**config.mk**
```make
export PLATFORM = asap7
export DESIGN_NAME = nubus_cpld_seq_flat
export DESIGN_NICKNAME = d
export VERILOG_FILES = /design/src/rtl/nubus_cpld_seq_if.sv /design/src/rtl/nubus_cpld_seq.sv /design/src/flat_wrapper.sv
export SDC_FILE = /design/constraint.sdc
export NUM_CORES = 1
export LEC_CHECK = 0
export BUFFER_PORTS_ARGS = -buffer_cell BUFx4_ASAP7_75t_R
export CAP_MARGIN = 40
export CORE_MARGIN = 1.2
export CORE_UTILIZATION = 52
export CORNER = WC
export CTS_CLUSTER_DIAMETER = 8
export DETAILED_ROUTE_END_ITERATION = 8
export PLACE_DENSITY = 0.8
export SYNTH_ARGS = -nofsm -noshare
export SYNTH_HDL_FRONTEND = slang
export SYNTH_SLANG_ARGS = --single-unit
```
**constraint.sdc**
```tcl
# times in ps, capacitances in fF
create_clock -name clk_n_5v -period 470 [get_ports clk_n_5v]
set_input_delay 94 -clock clk_n_5v [delete_from_list [all_inputs] [get_ports clk_n_5v]]
set_output_delay 94 -clock clk_n_5v [all_outputs]
set_load 5 [all_outputs]
```
**src/rtl/nubus_cpld_seq_if.sv**
```systemverilog
// Bus-side and FPGA-side signal bundle for the NuBus arbitration/direction sequencer.
// The slave modport is the sequencer's view; the master modport is the driving side.
interface nubus_cpld_seq_if #(parameter int ID_W = 4);
  logic            nubus_oe;
  logic            master_req;
  logic            tmoen;
  logic [ID_W-1:0] id_n_5v;
  logic [ID_W-1:0] arb_n_5v;
  logic            start_n_5v;
  logic            ack_n_5v;
  logic            rqst_o_n;
  logic [ID_W-1:0] arb_o_n;
  logic            grant;
  logic            master_dir;
  logic            start_oe_n;
  logic            ctl_oe_n;
  logic            arb_timeout;

  modport slave (
    input  nubus_oe, master_req, tmoen, id_n_5v, arb_n_5v, start_n_5v, ack_n_5v,
    output rqst_o_n, arb_o_n, grant, master_dir, start_oe_n, ctl_oe_n, arb_timeout
  );

  modport master (
    output nubus_oe, master_req, tmoen, id_n_5v, arb_n_5v, start_n_5v, ack_n_5v,
    input  rqst_o_n, arb_o_n, grant, master_dir, start_oe_n, ctl_oe_n, arb_timeout
  );
endinterface

```
**src/rtl/nubus_cpld_seq.sv**
```systemverilog
// NuBus arbitration sequencer with direction control and driver dead-time insertion.
// Define NUBUS_ARB_TIMEOUT_EN to abort arbitration after TIMEOUT_CYCLES clocks.
module nubus_cpld_seq #(
  parameter int ID_W           = 4,
  parameter int ARB_SETTLE     = 2,
  parameter int TURN_CYCLES    = 1,
  parameter int TIMEOUT_CYCLES = 255
) (
  input logic clk_n_5v,
  input logic reset_n_5v,
  nubus_cpld_seq_if.slave bus
);

  generate
    if (ARB_SETTLE < 1 || TURN_CYCLES < 1 || TIMEOUT_CYCLES < 1) begin : g_param_err
      $error("nubus_cpld_seq: ARB_SETTLE, TURN_CYCLES and TIMEOUT_CYCLES must be >= 1");
    end
  endgenerate

  localparam int CMAX = (ARB_SETTLE > TURN_CYCLES) ? ARB_SETTLE : TURN_CYCLES;
  localparam int CW   = $clog2(CMAX + 1);
  localparam int TMW  = $clog2(TURN_CYCLES + 1);
  localparam logic [CW-1:0]  SETTLE_LD = CW'(ARB_SETTLE - 1);
  localparam logic [CW-1:0]  TURN_LD   = CW'(TURN_CYCLES - 1);
  localparam logic [TMW-1:0] TM_FULL   = TMW'(TURN_CYCLES);

  typedef enum logic [2:0] {S_IDLE, S_ARB, S_LOST, S_WAIT, S_TURN, S_OWNER} state_e;

  state_e         state_q, state_d;
  logic [CW-1:0]  cnt_q, cnt_d;
  logic [TMW-1:0] tm_cnt_q, tm_cnt_d;
  logic           ctl_en_q, ctl_en_d;
  logic           master_dir_q, master_dir_d;
  logic           bus_busy_q, bus_busy_d;
  logic           in_arb, dir_chg, req_ok;
  logic [ID_W-1:0] arb_drv;

  // ACK wins over START so a single-cycle transaction never marks the bus busy.
  always_comb begin
    bus_busy_d = bus_busy_q;
    if (!bus.ack_n_5v)        bus_busy_d = 1'b0;
    else if (!bus.start_n_5v) bus_busy_d = 1'b1;
  end

  // Back off bit k once the bus shows a higher bit we are not asserting ourselves.
  always_comb begin
    logic blk;
    arb_drv = '1;
    blk     = 1'b0;
    for (int k = 0; k < ID_W; k++) begin
      blk = 1'b0;
      for (int j = k + 1; j < ID_W; j++)
        if (!bus.arb_n_5v[j] && bus.id_n_5v[j]) blk = 1'b1;
      if (!bus.id_n_5v[k] && !blk) arb_drv[k] = 1'b0;
    end
  end

  assign in_arb = (state_q == S_ARB) || (state_q == S_LOST) || (state_q == S_WAIT);

`ifdef NUBUS_ARB_TIMEOUT_EN
  localparam int TOW = $clog2(TIMEOUT_CYCLES + 1);
  localparam logic [TOW-1:0] TO_LAST = TOW'(TIMEOUT_CYCLES - 1);
  logic [TOW-1:0] to_cnt_q, to_cnt_d;
  logic           to_hit, timeout_q, block_q, block_d;

  assign to_hit = in_arb && (to_cnt_q == TO_LAST);
  assign req_ok = !block_q;

  // After an abort, master_req must drop before another attempt is allowed.
  always_comb begin
    to_cnt_d = in_arb ? to_cnt_q + TOW'(1) : '0;
    block_d  = (block_q && bus.master_req) || (to_hit && !bus.nubus_oe);
  end

  always_ff @(posedge clk_n_5v or negedge reset_n_5v) begin
    if (!reset_n_5v) begin
      to_cnt_q  <= '0;
      timeout_q <= 1'b0;
      block_q   <= 1'b0;
    end else begin
      to_cnt_q  <= to_cnt_d;
      timeout_q <= to_hit && !bus.nubus_oe;
      block_q   <= block_d;
    end
  end

  assign bus.arb_timeout = timeout_q;
`else
  assign req_ok          = 1'b1;
  assign bus.arb_timeout = 1'b0;
`endif

  always_comb begin
    state_d = state_q;
    cnt_d   = cnt_q;
    if (bus.nubus_oe) begin
      state_d = S_IDLE;
`ifdef NUBUS_ARB_TIMEOUT_EN
    end else if (to_hit) begin
      state_d = S_IDLE;
`endif
    end else if (in_arb && !bus.master_req) begin
      state_d = S_IDLE;
    end else begin
      case (state_q)
        S_IDLE:
          if (bus.master_req && req_ok) begin
            state_d = S_ARB;
            cnt_d   = SETTLE_LD;
          end
        S_ARB:
          if (cnt_q == '0) state_d = (bus.arb_n_5v == bus.id_n_5v) ? S_WAIT : S_LOST;
          else             cnt_d   = cnt_q - CW'(1);
        S_LOST:
          if (!bus.start_n_5v) begin
            state_d = S_ARB;
            cnt_d   = SETTLE_LD;
          end
        S_WAIT:
          if (!bus_busy_d && bus.start_n_5v) begin
            state_d = S_TURN;
            cnt_d   = TURN_LD;
          end
        S_TURN:
          if (cnt_q == '0) state_d = S_OWNER;
          else             cnt_d   = cnt_q - CW'(1);
        S_OWNER:
          if (!bus.master_req && !bus_busy_d) state_d = S_IDLE;
        default: state_d = S_IDLE;
      endcase
    end
  end

  assign master_dir_d = (state_d == S_TURN) || (state_d == S_OWNER);
  assign dir_chg      = master_dir_d ^ master_dir_q;

  // TM/ACK enable needs TURN_CYCLES clean tmoen samples since the last direction flip.
  always_comb begin
    tm_cnt_d = tm_cnt_q;
    ctl_en_d = 1'b0;
    if (!bus.tmoen || dir_chg || bus.nubus_oe) tm_cnt_d = '0;
    else if (tm_cnt_q == TM_FULL)               ctl_en_d = 1'b1;
    else                                        tm_cnt_d = tm_cnt_q + TMW'(1);
  end

  always_ff @(posedge clk_n_5v or negedge reset_n_5v) begin
    if (!reset_n_5v) begin
      state_q      <= S_IDLE;
      cnt_q        <= '0;
      tm_cnt_q     <= '0;
      ctl_en_q     <= 1'b0;
      master_dir_q <= 1'b0;
      bus_busy_q   <= 1'b0;
    end else begin
      state_q      <= state_d;
      cnt_q        <= cnt_d;
      tm_cnt_q     <= tm_cnt_d;
      ctl_en_q     <= ctl_en_d;
      master_dir_q <= master_dir_d;
      bus_busy_q   <= bus_busy_d;
    end
  end

  assign bus.rqst_o_n   = bus.nubus_oe ||
                          !(in_arb || (state_q == S_OWNER && bus.master_req));
  assign bus.arb_o_n    = (state_q == S_ARB && !bus.nubus_oe) ? arb_drv : '1;
  assign bus.grant      = (state_q == S_OWNER);
  assign bus.master_dir = master_dir_q;
  assign bus.start_oe_n = bus.nubus_oe || (state_q != S_OWNER);
  assign bus.ctl_oe_n   = bus.nubus_oe || !ctl_en_q;

endmodule

```
**src/flat_wrapper.sv**
```systemverilog
// flat-port wrapper written by rule: the top's interface ports become plain ports
module nubus_cpld_seq_flat 
#(
  parameter int ID_W           = 4,
  parameter int ARB_SETTLE     = 2,
  parameter int TURN_CYCLES    = 1,
  parameter int TIMEOUT_CYCLES = 255
)
  (clk_n_5v, reset_n_5v, bus_nubus_oe, bus_master_req, bus_tmoen, bus_id_n_5v, bus_arb_n_5v, bus_start_n_5v, bus_ack_n_5v, bus_rqst_o_n, bus_arb_o_n, bus_grant, bus_master_dir, bus_start_oe_n, bus_ctl_oe_n, bus_arb_timeout);
  nubus_cpld_seq_if #(.ID_W(ID_W)) bus_i ();
  input logic clk_n_5v;
  input logic reset_n_5v;
  input wire logic [$bits(bus_i.nubus_oe)-1:0] bus_nubus_oe;
  input wire logic [$bits(bus_i.master_req)-1:0] bus_master_req;
  input wire logic [$bits(bus_i.tmoen)-1:0] bus_tmoen;
  input wire logic [$bits(bus_i.id_n_5v)-1:0] bus_id_n_5v;
  input wire logic [$bits(bus_i.arb_n_5v)-1:0] bus_arb_n_5v;
  input wire logic [$bits(bus_i.start_n_5v)-1:0] bus_start_n_5v;
  input wire logic [$bits(bus_i.ack_n_5v)-1:0] bus_ack_n_5v;
  output wire logic [$bits(bus_i.rqst_o_n)-1:0] bus_rqst_o_n;
  output wire logic [$bits(bus_i.arb_o_n)-1:0] bus_arb_o_n;
  output wire logic [$bits(bus_i.grant)-1:0] bus_grant;
  output wire logic [$bits(bus_i.master_dir)-1:0] bus_master_dir;
  output wire logic [$bits(bus_i.start_oe_n)-1:0] bus_start_oe_n;
  output wire logic [$bits(bus_i.ctl_oe_n)-1:0] bus_ctl_oe_n;
  output wire logic [$bits(bus_i.arb_timeout)-1:0] bus_arb_timeout;
  assign bus_i.nubus_oe = bus_nubus_oe;
  assign bus_i.master_req = bus_master_req;
  assign bus_i.tmoen = bus_tmoen;
  assign bus_i.id_n_5v = bus_id_n_5v;
  assign bus_i.arb_n_5v = bus_arb_n_5v;
  assign bus_i.start_n_5v = bus_start_n_5v;
  assign bus_i.ack_n_5v = bus_ack_n_5v;
  assign bus_rqst_o_n = bus_i.rqst_o_n;
  assign bus_arb_o_n = bus_i.arb_o_n;
  assign bus_grant = bus_i.grant;
  assign bus_master_dir = bus_i.master_dir;
  assign bus_start_oe_n = bus_i.start_oe_n;
  assign bus_ctl_oe_n = bus_i.ctl_oe_n;
  assign bus_arb_timeout = bus_i.arb_timeout;
  nubus_cpld_seq #(.ID_W(ID_W), .ARB_SETTLE(ARB_SETTLE), .TURN_CYCLES(TURN_CYCLES), .TIMEOUT_CYCLES(TIMEOUT_CYCLES)) u_core (.clk_n_5v(clk_n_5v), .reset_n_5v(reset_n_5v), .bus(bus_i));
endmodule
```
Yosys cells after proc, flatten, opt, wreduce, memory -nomap -nowiden. Index checks and enable logic that the tools add are counted.

Bitwise gates (word level): 3. Add/subtract/negate cells: 2. Mux-type cells: 32. Equality and inequality tests: 13. Reductions and logical operators: 40.

Operators with widths (number): $mux W3 (8); $pmux W3 S6 (1); $mux W1 (17); $logic_not A1 Y1 (15); $eq A3 B3 Y1 const B (4); $logic_and A1 B1 Y1 (11); $logic_or A1 B1 Y1 (9); $mux W2 (4); $ne A2 B2 Y1 const B (4); $pmux W2 S4 (1); $reduce_and A7 Y1 (1); $eq A3 B2 Y1 const B (2); $eq A4 B4 Y1 (1); $mux W4 (1); $reduce_bool A4 Y1 (1); $eq A3 B1 Y1 const B (1); $logic_not A3 Y1 (1); $ne A3 B3 Y1 const B (1); $logic_not A2 Y1 (1); $not A1 Y1 (2); $reduce_or A2 Y1 (1); $sub A2 B1 Y2 const B (1); $add A1 B1 Y1 const B (1); $xor A1 B1 Y1 (1).

Register bits: 9. Word-level logic and storage cells: 96. Input port bits: 15. Output and inout port bits: 10.

Depth between registers and ports, before layout. Gate-level depths: netlist (run 1).

Depth in word-level cells: 14. Depth in mapped cells: 7. Gate-level depth less buffers: 5.

Least setup slack after synthesis (run 1). Ideal clock, no wire load.

Path kind: register -> output. Start point: register u_core.state_q[1]. End point: output port bus_arb_o_n[0]. Setup slack: 50.9 ps. Data arrival time: 325.1 ps. Path buffers: 1. Stages on the path, launching flop included: 7. Required time: 376.0 ps. Cell sequence: DFFASRHQNx1 BUFx12f INVx3 OR4x1 AO21x1 AO21x1 OR2x2.

Word-level cells in the longest chain between the ends: 3.

Ends and longest elaborated chain: start, declared (RTL line nubus_cpld_seq.sv:29) `state_e state_q, state_d;`; start signal, assigned (RTL line nubus_cpld_seq.sv:155) `state_q <= state_d;`; $eq A3 B1 Y1 (RTL line nubus_cpld_seq.sv:166) `assign bus.arb_o_n = (state_q == S_ARB && !bus.nubus_oe) ? arb_drv : '1;`; $logic_and A1 B1 Y1 (RTL line nubus_cpld_seq.sv:166); $mux W4 (RTL line nubus_cpld_seq.sv:166); end, declared (RTL line flat_wrapper.sv:21) `output wire logic [$bits(bus_i.arb_o_n)-1:0] bus_arb_o_n;`.

Every way passes these cells.

==> impl_metrics.yaml, run 1 <==
setup_path:
  critPathLaunch: "u_core.bus.master_dir"
  regToRegStartpoint: "u_core.bus.master_dir"
  required_ps: 376
  critPathArrivalTime_ps: 388
  path_class: "register to output port"
  rrSetupSlack_ps: 93
  critPathCaptureType: "output port"
  cp_max_fo: 2
  crit_path_start_kind: "register"
floorplan:
  design.core.area_um2: 19.6
  rows: 16
  die_y_um: 7.03
  io_pins: 25
  die_w_um: 7.03
  initial_utilization: 0.568
  die-area_um2: 49.4
clock_network:
  ctsLongestPathBuffers: 2
  htreeDepth: 1
  clock-root-buffer: "BUFx2"
  clkTransAtPathRegs_ps: 26
  cts_made_buffers: 3
  clk_latency_ps: 56
  numClockSinks: 8
  cts_tree: "done"
drt:
  wl_m2_um: 76
  vias_per_cell: 5.63
  first_pass_iters: 3
  vias: 879
  drt_iter0_drc: 33
  routedWlPerCell_um: 1.47
  ant_nets: 0
  m4_length_um: 29
  drc_errors: 0
  routed_wl_um: 229
  route.m3.wl_um: 108
  routed.top_layer: "M5"
place:
  gp_congestion: 0.479
  numPortBuffers: 23
  dpl.hpwl_um: 191
grt:
  grt_start_max_net_pins: 11
  gr-usage-all-layers: 0.0626
  grt_pass1_vias: 893
  grt_overflow: 0
  grt_pass1_wl_um: 401
synthesis:
  yosys.area_share.simple: 0.301
  synthTopCellsByArea: "DFFASRHQNx1, OA21x2, AO21x1"
  syn-instance-count: 87
  synthXorXnorAreaFrac: 0.0576
  synth_compound_area_frac: 0.229
  synth_comb_area_leader: "simple AND/OR/NAND/NOR gates"
  synthAdderAreaFrac: 0
  avgSynthCellArea_um2: 0.128
  yosysTopAreaCell: "DFFASRHQNx1"
  yosysUniqueCellTypes: 35
  synth_seq_cells: 8
  netlist_area_um2: 11.1
  yosysTopAreaCellShare: 0.272
  ys_warn_count: 1
  synthArstFlopShare: 1.00
  ys.flop_type: "DFFASRHQNx1"
  ys_seq_area_frac: 0.272
  yosys-top-cells-count: "AO21x1, DFFASRHQNx1, INVx1"
power_and_ir_drop:
  power_density_nw_per_um2: 3340
  p_leak_nw: 184
  ir_worst_vdd_uv: 1520
outcome:
  violations: "negative setup slack"
  status: "finished, violations left"
timing:
  hold_viol: 0
  worst_slack_ps: -12.1
  setup_viol_count_final: 3
  maxSlewHeadroom: 0.767
  period_share: 1.03
  worst_slew_pin_slew_ps: 74.4
  setup-tns-final_ps: -25.5
  rsz0062_at_grt: "true"
  finalClockSkew_ps: 4.05
  min_period_ps: 482
  slew_viol_final: 0
  max_freq_mhz: 2070
cells_and_area:
  multi_input_area_um2: 6.55
  fill_cells: 115
  diodes: 0
  final_core_util: 0.760
  drive_gt1_frac: 0.524
  nets: 141
  syn2layout_area_growth_pct: 33.6
  regArea_um2: 3.03
worst_hold_path:
  hp-class: "input pin to async pin"
job:
  cap_violations: 0
-- final cells by class --
class | instances | area share
Sequential cell | 8 | 0.204
Tie cell | 9 | 0.0264
Multi-Input combinational cell | 61 | 0.440
Timing Repair Buffer | 32 | 0.212
Tap cell | 32 | 0.0627
Clock buffer | 3 | 0.0147
Inverter | 11 | 0.0411
-- critical path: stages, from the launching register on --
cell	delay, ps
DFFASRHQNx1	105
INVx4	16
OR4x1	62
AO21x1	41
AO21x1	39
OR2x2	39
BUFx6f	30
-- final timing paths --
path                                        end  depth (start not counted)
max in group asynchronous       u_core.tm_cnt_q                          1
min in group clk_n_5v           u_core.ctl_en_q                          1
worst min register to register  u_core.ctl_en_q                          1
worst max register to register  u_core.cnt_q[0]                          5
worst max-delay path             bus_arb_o_n[1]                          6
worst min-delay path            u_core.ctl_en_q                          1
-- metrics by stage --
stage	cell area, µm²	worst slack (ps)	cells	hold WS [ps]	total power, mW
5_1_grt	14.9	-21.2	156	35.9	0.0516
4_1_cts	14.9	-10.8	156	37.4	0.0495
6_report	14.9	-12.1	156	37.0	0.0497
3_3_place_gp	14.3	26.1	150	74.4	0.0382
3_5_place_dp	14.3	19.6	150	77.1	0.0385
2_1_floorplan	11.4	50.9	94	65.8	0.0341
-- routing by layer --
metal | vias up | track usage
M6 | 0 | 0
M2 | 445 | 0.127
M7 | - | 0
M4 | 17 | 0.0353
M1 | 360 | -
M5 | 0 | 0.0267
M3 | 57 | 0.119
-- repair_timing --
action                                  CTS  global route
resized for setup                         6             1
setup buffers                             3             1
endpoints found under the setup margin    2             4
hold buffers                              0             0
pin swaps                                 2             2
-- registers in the layout (all words and copies together), names as in the netlist --
name,count
u_core.cnt_q,2
u_core.state_q,2
u_core.bus.master_dir,1
u_core.bus_busy_q,1
u_core.ctl_en_q,1
u_core.tm_cnt_q,1
-- cell usage in the layout (no fill, tap or decap), types with 5 or more instances in the layout --
| cell | Yosys | layout |
|---|---|---|
| NAND2x1 | 5 | 5 |
| OA21x2 | 7 | 7 |
| AO21x1 | 8 | 8 |
| AND3x1 | 5 | 5 |
| OR2x2 | 6 | 6 |
| DFFASRHQNx1 | 8 | 8 |
| BUFx2 | 1 | 12 |
| BUFx4 | 0 | 19 |
| INVx1 | 8 | 8 |
| TIEHIx1 | 1 | 8 |
-- report_power, final --
group | leakage, nW | switching, mW | internal, mW | total (mW)
sequential | 16.9 | 0.00198 | 0.0136 | 0.0156
clock | 2.83 | 0.00559 | 0.00509 | 0.0107
combinational | 164 | 0.0105 | 0.0128 | 0.0234
-- cell families (layout without fill, tap and decap cells) --
kind of cell           after synthesis  after routing
AND/OR/NAND/NOR                     34             34
flip-flops                           8              8
buffers and inverters               16             46
other                                2              9
AO/OA/AOI/OAI                       23             23
XOR/XNOR                             4              4
Note: power is estimated with default switching activity, not from simulation.
==> inputs of run 2 (changes only) <==
--- a/config.mk
+++ b/config.mk
@@ -6,7 +6,6 @@
 export NUM_CORES = 1
 export LEC_CHECK = 0
 export BUFFER_PORTS_ARGS = -buffer_cell BUFx4_ASAP7_75t_R
-export CAP_MARGIN = 40
 export CORE_MARGIN = 1.2
 export CORE_UTILIZATION = 52
 export CORNER = WC
==> constraint.sdc (replaced) <==
# times in ps, capacitances in fF
create_clock -name clk_n_5v -period 525 [get_ports clk_n_5v]
set_input_delay 105 -clock clk_n_5v [delete_from_list [all_inputs] [get_ports clk_n_5v]]
set_output_delay 105 -clock clk_n_5v [all_outputs]
set_load 5 [all_outputs]
==> run 2 against run 1 <==
Effect of this change: the flow now finishes without violations; power is 13% lower; global-route usage decreased by 0.25 points; core utilization fell by 2.6 points; critical path depth is the same; die area is the same; worst setup slack improved by 26 ps; combinational power down 14%; register-to-register slack better by 53 ps; critical endpoint is now bus_arb_o_n[0].
==> impl_metrics.yaml, run 2 (synthesis results as in run 1) <==
outcome:
  status: "finished, final reports clean"
timing:
  worst_slack_ps: 13.8
  finalClockSkew_ps: 4.09
  hold_viol: 0
  hold_ws_ps: 48.8
  max_freq_mhz: 1960
  worst_slew_pin_slew_ps: 73.2
  setup_viol_count_final: 0
  slew_viol_final: 0
  rsz0062_at_grt: "false"
  setup-tns-final_ps: 0
  maxSlewHeadroom: 0.771
  period_share: 0.974
  min_period_ps: 511
power_and_ir_drop:
  p_leak_nw: 170
  power_density_nw_per_um2: 3020
  swShare: 0.362
  ir_worst_vdd_uv: 1500
  pwr-share-seq: 0.321
  pwr-share-comb: 0.463
  clkPwrFrac: 0.216
  p_int_uw: 27.6
  power_uw: 43.5
  net-switching-power_uw: 15.7
place:
  gp_congestion: 0.486
  dp_slack_ps: 50.4
  dpl.hpwl_um: 187
  numPortBuffers: 23
grt:
  grt_start_max_net_pins: 11
  gr-usage-all-layers: 0.0601
  grt_overflow: 0
  grt_pass1_vias: 872
  grt_pass1_wl_um: 381
clock_network:
  htreeDepth: 1
  clkTransAtPathRegs_ps: 26
  hold_buffers: 0
  cts_tree: "done"
  ctsLongestPathBuffers: 2
  clk_latency_ps: 56
  post_cts_resized: 0
  clock-root-buffer: "BUFx2"
  cts_made_buffers: 3
  numClockSinks: 8
floorplan:
  die-area_um2: 49.4
  initial_utilization: 0.568
  die_w_um: 7.03
  rows: 16
  die_y_um: 7.03
  io_pins: 25
  design.core.area_um2: 19.6
cells_and_area:
  mostFrequentLayoutCell: "BUFx4"
  drive_gt1_frac: 0.504
  reg.largest.list: "u_core.cnt_q: 2 flops, u_core.state_q: 2 flops"
  regArea_um2: 3.03
  most-common-layout-cells: "BUFx4, AO21x1, INVx1, DFFASRHQNx1, TIEHIx1"
  final_core_util: 0.734
  nets: 136
  diodes: 0
  multi_input_area_um2: 6.55
  syn2layout_area_growth_pct: 29.1
  fill_cells: 117
setup_path:
  crit_buf_inv: 2
  critPathSlowestCell: "DFFASRHQNx1"
  cp_max_fo: 7
  slowest_delay_ps: 99
  path_delay_family: "simple AND/OR/NAND/NOR gates"
  critPathCaptureType: "output port"
  cpMostUsedCell: "AO21x1"
  critPathArrivalTime_ps: 406
  crit_path_start_kind: "register"
  required_ps: 420
  path_class: "register to output port"
  rrSetupSlack_ps: 146
  worstRegToRegCells: 6
  crit_chain: "INVx3 > OR4x1 > AO21x1 > AO21x1 > OR2x2 > BUFx4"
  crit-reg2reg-capture: "u_core.state_q[0]"
  regToRegStartpoint: "u_core.bus.master_dir"
drt:
  m4_length_um: 32
  drt_iter0_drc: 30
  vias_per_cell: 5.66
  drc_errors: 0
  route.m3.wl_um: 109
  ant_nets: 0
  first_pass_iters: 4
  wl_m2_um: 70
  routedWlPerCell_um: 1.47
  vias: 854
  routed_wl_um: 222
worst_hold_path:
  hp-class: "input pin to async pin"
job:
  cap_violations: 0
run 2: changes by cell type in the layout (fill, tap and decap cells not counted):
cell	delta
BUFx6f	-3
BUFx4	+4
BUFx2	-5
BUFx4f	-1
run 2: power groups by stage:
stage          clock (mW)  combinational [mW]  sequential, mW
3_5_place_dp            0              0.0201          0.0142
3_3_place_gp            0              0.0199          0.0142
5_1_grt           0.00994              0.0213          0.0141
2_1_floorplan           0              0.0164          0.0141
4_1_cts           0.00951              0.0202          0.0140
6_report          0.00938              0.0201          0.0140
run 2: cell type report:
class / instances / area share
clock buffers: 3 / 0.0152
multi-input cells: 61 / 0.455
tie cells: 9 / 0.0274
well taps: 32 / 0.0649
repair buffers: 27 / 0.184
inverters: 11 / 0.0426
flip-flops and latches: 8 / 0.211
run 2: repair_timing:
item	CTS	global route
endpoints found under the hold margin	0	0
endpoints found under the setup margin	0	2
setup buffers	0	1
run 2: layer usage:
layer  vias to the layer above  track usage  part of all wire
M6                           0            0                 0
M7                           -            0                 0
M5                           0       0.0267             0.045
M2                         427        0.122              0.32
M4                          15       0.0269              0.14
M3                          62        0.118              0.49
M1                         350            -                 -
run 2: worst max-delay path by stage:
stage,start,end,slack [ps],cells after the start
3_3_place_gp,bus_nubus_oe,bus_arb_o_n[0],52,6
2_1_floorplan,u_core.state_q[1],bus_arb_o_n[0],95,6
4_1_cts,u_core.bus.master_dir,bus_arb_o_n[0],8,6
6_report,u_core.state_q[1],bus_arb_o_n[0],14,6
5_1_grt,u_core.state_q[1],bus_arb_o_n[0],1,6
3_5_place_dp,bus_nubus_oe,bus_arb_o_n[0],50,6
run 2: per-stage QoR:
stage	cell area (µm²)	std cells
final	14.4	151
after global routing	14.4	151
after CTS	14.3	150
after detailed placement	14.1	147
after global placement	14.1	147
after floorplan	11.4	94
==> inputs of run 3 (changes only) <==
==> constraint.sdc (replaced) <==
# times in ps, capacitances in fF
create_clock -name clk_n_5v -period 500 [get_ports clk_n_5v]
set_input_delay 100 -clock clk_n_5v [delete_from_list [all_inputs] [get_ports clk_n_5v]]
set_output_delay 100 -clock clk_n_5v [all_outputs]
set_load 5 [all_outputs]
==> run 3 against run 2 <==
Effect of this change: power increased by 5.5%; clock power increased by 4.1%; sequential share of layout area decreased by 0.15 points; combinational power increased by 7%; wire length increased by 0.90%; clock-buffer cell count unchanged; core utilization increased by 0.52 points; design area increased by 0.71%; critical path depth unchanged; non-clock buffer count increased by 1; first-iteration DRC count decreased by 73%; critical path type unchanged.
==> impl_metrics.yaml, run 3 (synthesis results as in run 1) <==
cells_and_area:
  syn2layout_area_growth_pct: 30.0
  mostFrequentLayoutCell: "BUFx4"
  final_core_util: 0.739
  drive_gt1_frac: 0.508
  nets: 137
  diodes: 0
  reg.largest.list: "u_core.cnt_q: 2 flops, u_core.state_q: 2 flops"
  fill_cells: 115
setup_path:
  path_delay_family: "flip-flops"
  crit_buf_inv: 2
  critPathCaptureType: "output port"
  crit-reg2reg-capture: "u_core.state_q[0]"
  regToRegStartpoint: "u_core.bus.master_dir"
  slowest_delay_ps: 104
  crit_path_start_kind: "register"
  critPathSlowestCell: "DFFASRHQNx1"
  cp_max_fo: 2
  path_class: "register to output port"
  critPathArrivalTime_ps: 388
  critPathLaunch: "u_core.bus.master_dir"
  cpMostUsedCell: "AO21x1"
  crit_chain: "INVx4 > OR4x1 > AO21x1 > AO21x1 > OR2x2 > BUFx4f"
  worstRegToRegCells: 6
  required_ps: 400
  rrSetupSlack_ps: 125
place:
  dp_slack_ps: 32.9
  gp_congestion: 0.504
  dpl.hpwl_um: 180
  numPortBuffers: 23
clock_network:
  htreeDepth: 1
  cts_made_buffers: 3
  clock-root-buffer: "BUFx2"
  cts_tree: "done"
  clkTransAtPathRegs_ps: 26
  numClockSinks: 8
  clk_latency_ps: 55
  ctsLongestPathBuffers: 2
grt:
  gr-usage-all-layers: 0.0567
  grt_start_max_net_pins: 11
  grt_overflow: 0
  grt_pass1_wl_um: 367
  grt_pass1_vias: 848
timing:
  slew_viol_final: 0
  setup-tns-final_ps: 0
  hold_viol: 0
  maxSlewHeadroom: 0.762
  period_share: 0.976
  finalClockSkew_ps: 4.41
  worst_slew_pin_slew_ps: 76.1
  worst_slack_ps: 12.1
  rsz0062_at_grt: "false"
  max_freq_mhz: 2050
  setup_viol_count_final: 0
  min_period_ps: 488
outcome:
  status: "finished, final reports clean"
floorplan:
  die-area_um2: 49.4
  initial_utilization: 0.568
  io_pins: 25
  die_w_um: 7.03
  design.core.area_um2: 19.6
  die_y_um: 7.03
  rows: 16
drt:
  wl_m2_um: 85
  vias_per_cell: 5.91
  vias: 899
  routedWlPerCell_um: 1.47
  route.m3.wl_um: 101
  m4_length_um: 22
  ant_nets: 0
  first_pass_iters: 2
  routed_wl_um: 224
  drt_iter0_drc: 8
  drc_errors: 0
job:
  cap_violations: 0
power_and_ir_drop:
  p_leak_nw: 174
  power_density_nw_per_um2: 3170
  ir_worst_vdd_uv: 1550
worst_hold_path:
  hp-class: "input pin to async pin"
[run 3: worst register-to-register path, stage by stage (launching register included)]
cell and delay, ps:
DFFASRHQNx1 110, BUFx2 64, NAND2x2 33, OAI21x1 19, AO32x1 48, OR4x1 62, AND2x4 31
[run 3: timing repair]
item	in CTS	in global routing
endpoints found under the setup margin	2	0
hold endpoints to repair	0	0
hold buffers	0	0
setup buffers	2	0
resized for setup	2	0
[run 3: how the worst max path moves through the flow]
stage / end / cells after the start
after floorplan: bus_arb_o_n[0] / 6
after global placement: bus_arb_o_n[0] / 6
after detailed placement: bus_arb_o_n[0] / 6
after CTS: bus_arb_o_n[0] / 6
after global routing: bus_arb_o_n[0] / 6
final: bus_arb_o_n[0] / 6
[run 3: power by group]
part | internal (mW) | switching [mW] | total (mW)
combinational | 0.0114 | 0.00993 | 0.0215
sequential | 0.0128 | 0.00175 | 0.0146
clock | 0.00478 | 0.00498 | 0.00976
total | 0.0290 | 0.0167 | 0.0459
[run 3: metrics by stage]
| stage | cell area [µm²] | hold WS (ps) | total power, mW | instances |
|---|---|---|---|---|
| floorplan | 11.4 | 71.6 | 0.0320 | 94 |
| global placement | 14.1 | 74.9 | 0.0358 | 147 |
| detailed placement | 14.1 | 75.5 | 0.0360 | 147 |
| CTS | 14.5 | 43.9 | 0.0459 | 152 |
| global route | 14.5 | 41.9 | 0.0477 | 152 |
| finish | 14.5 | 44.6 | 0.0459 | 152 |
[run 3: layout make-up]
type                            instances  area [µm²]  share of cell area
Multi-Input combinational cell         61        6.55               0.452
Sequential cell                         8        3.03               0.209
Timing Repair Buffer                   28        2.74               0.189
Tap cell                               32       0.933              0.0645
Inverter                               11       0.612              0.0423
Tie cell                                9       0.394              0.0272
Clock buffer                            3       0.219              0.0151
[run 3: routing by layer]
| metal | vias up | part of all wire | track usage |
|---|---|---|---|
| M7 | - | 0 | 0 |
| M6 | 0 | 0 | 0 |
| M5 | 0 | 0.063 | 0.0259 |
| M4 | 15 | 0.098 | 0.0210 |
| M3 | 54 | 0.45 | 0.107 |
| M2 | 478 | 0.38 | 0.124 |
| M1 | 352 | - | - |
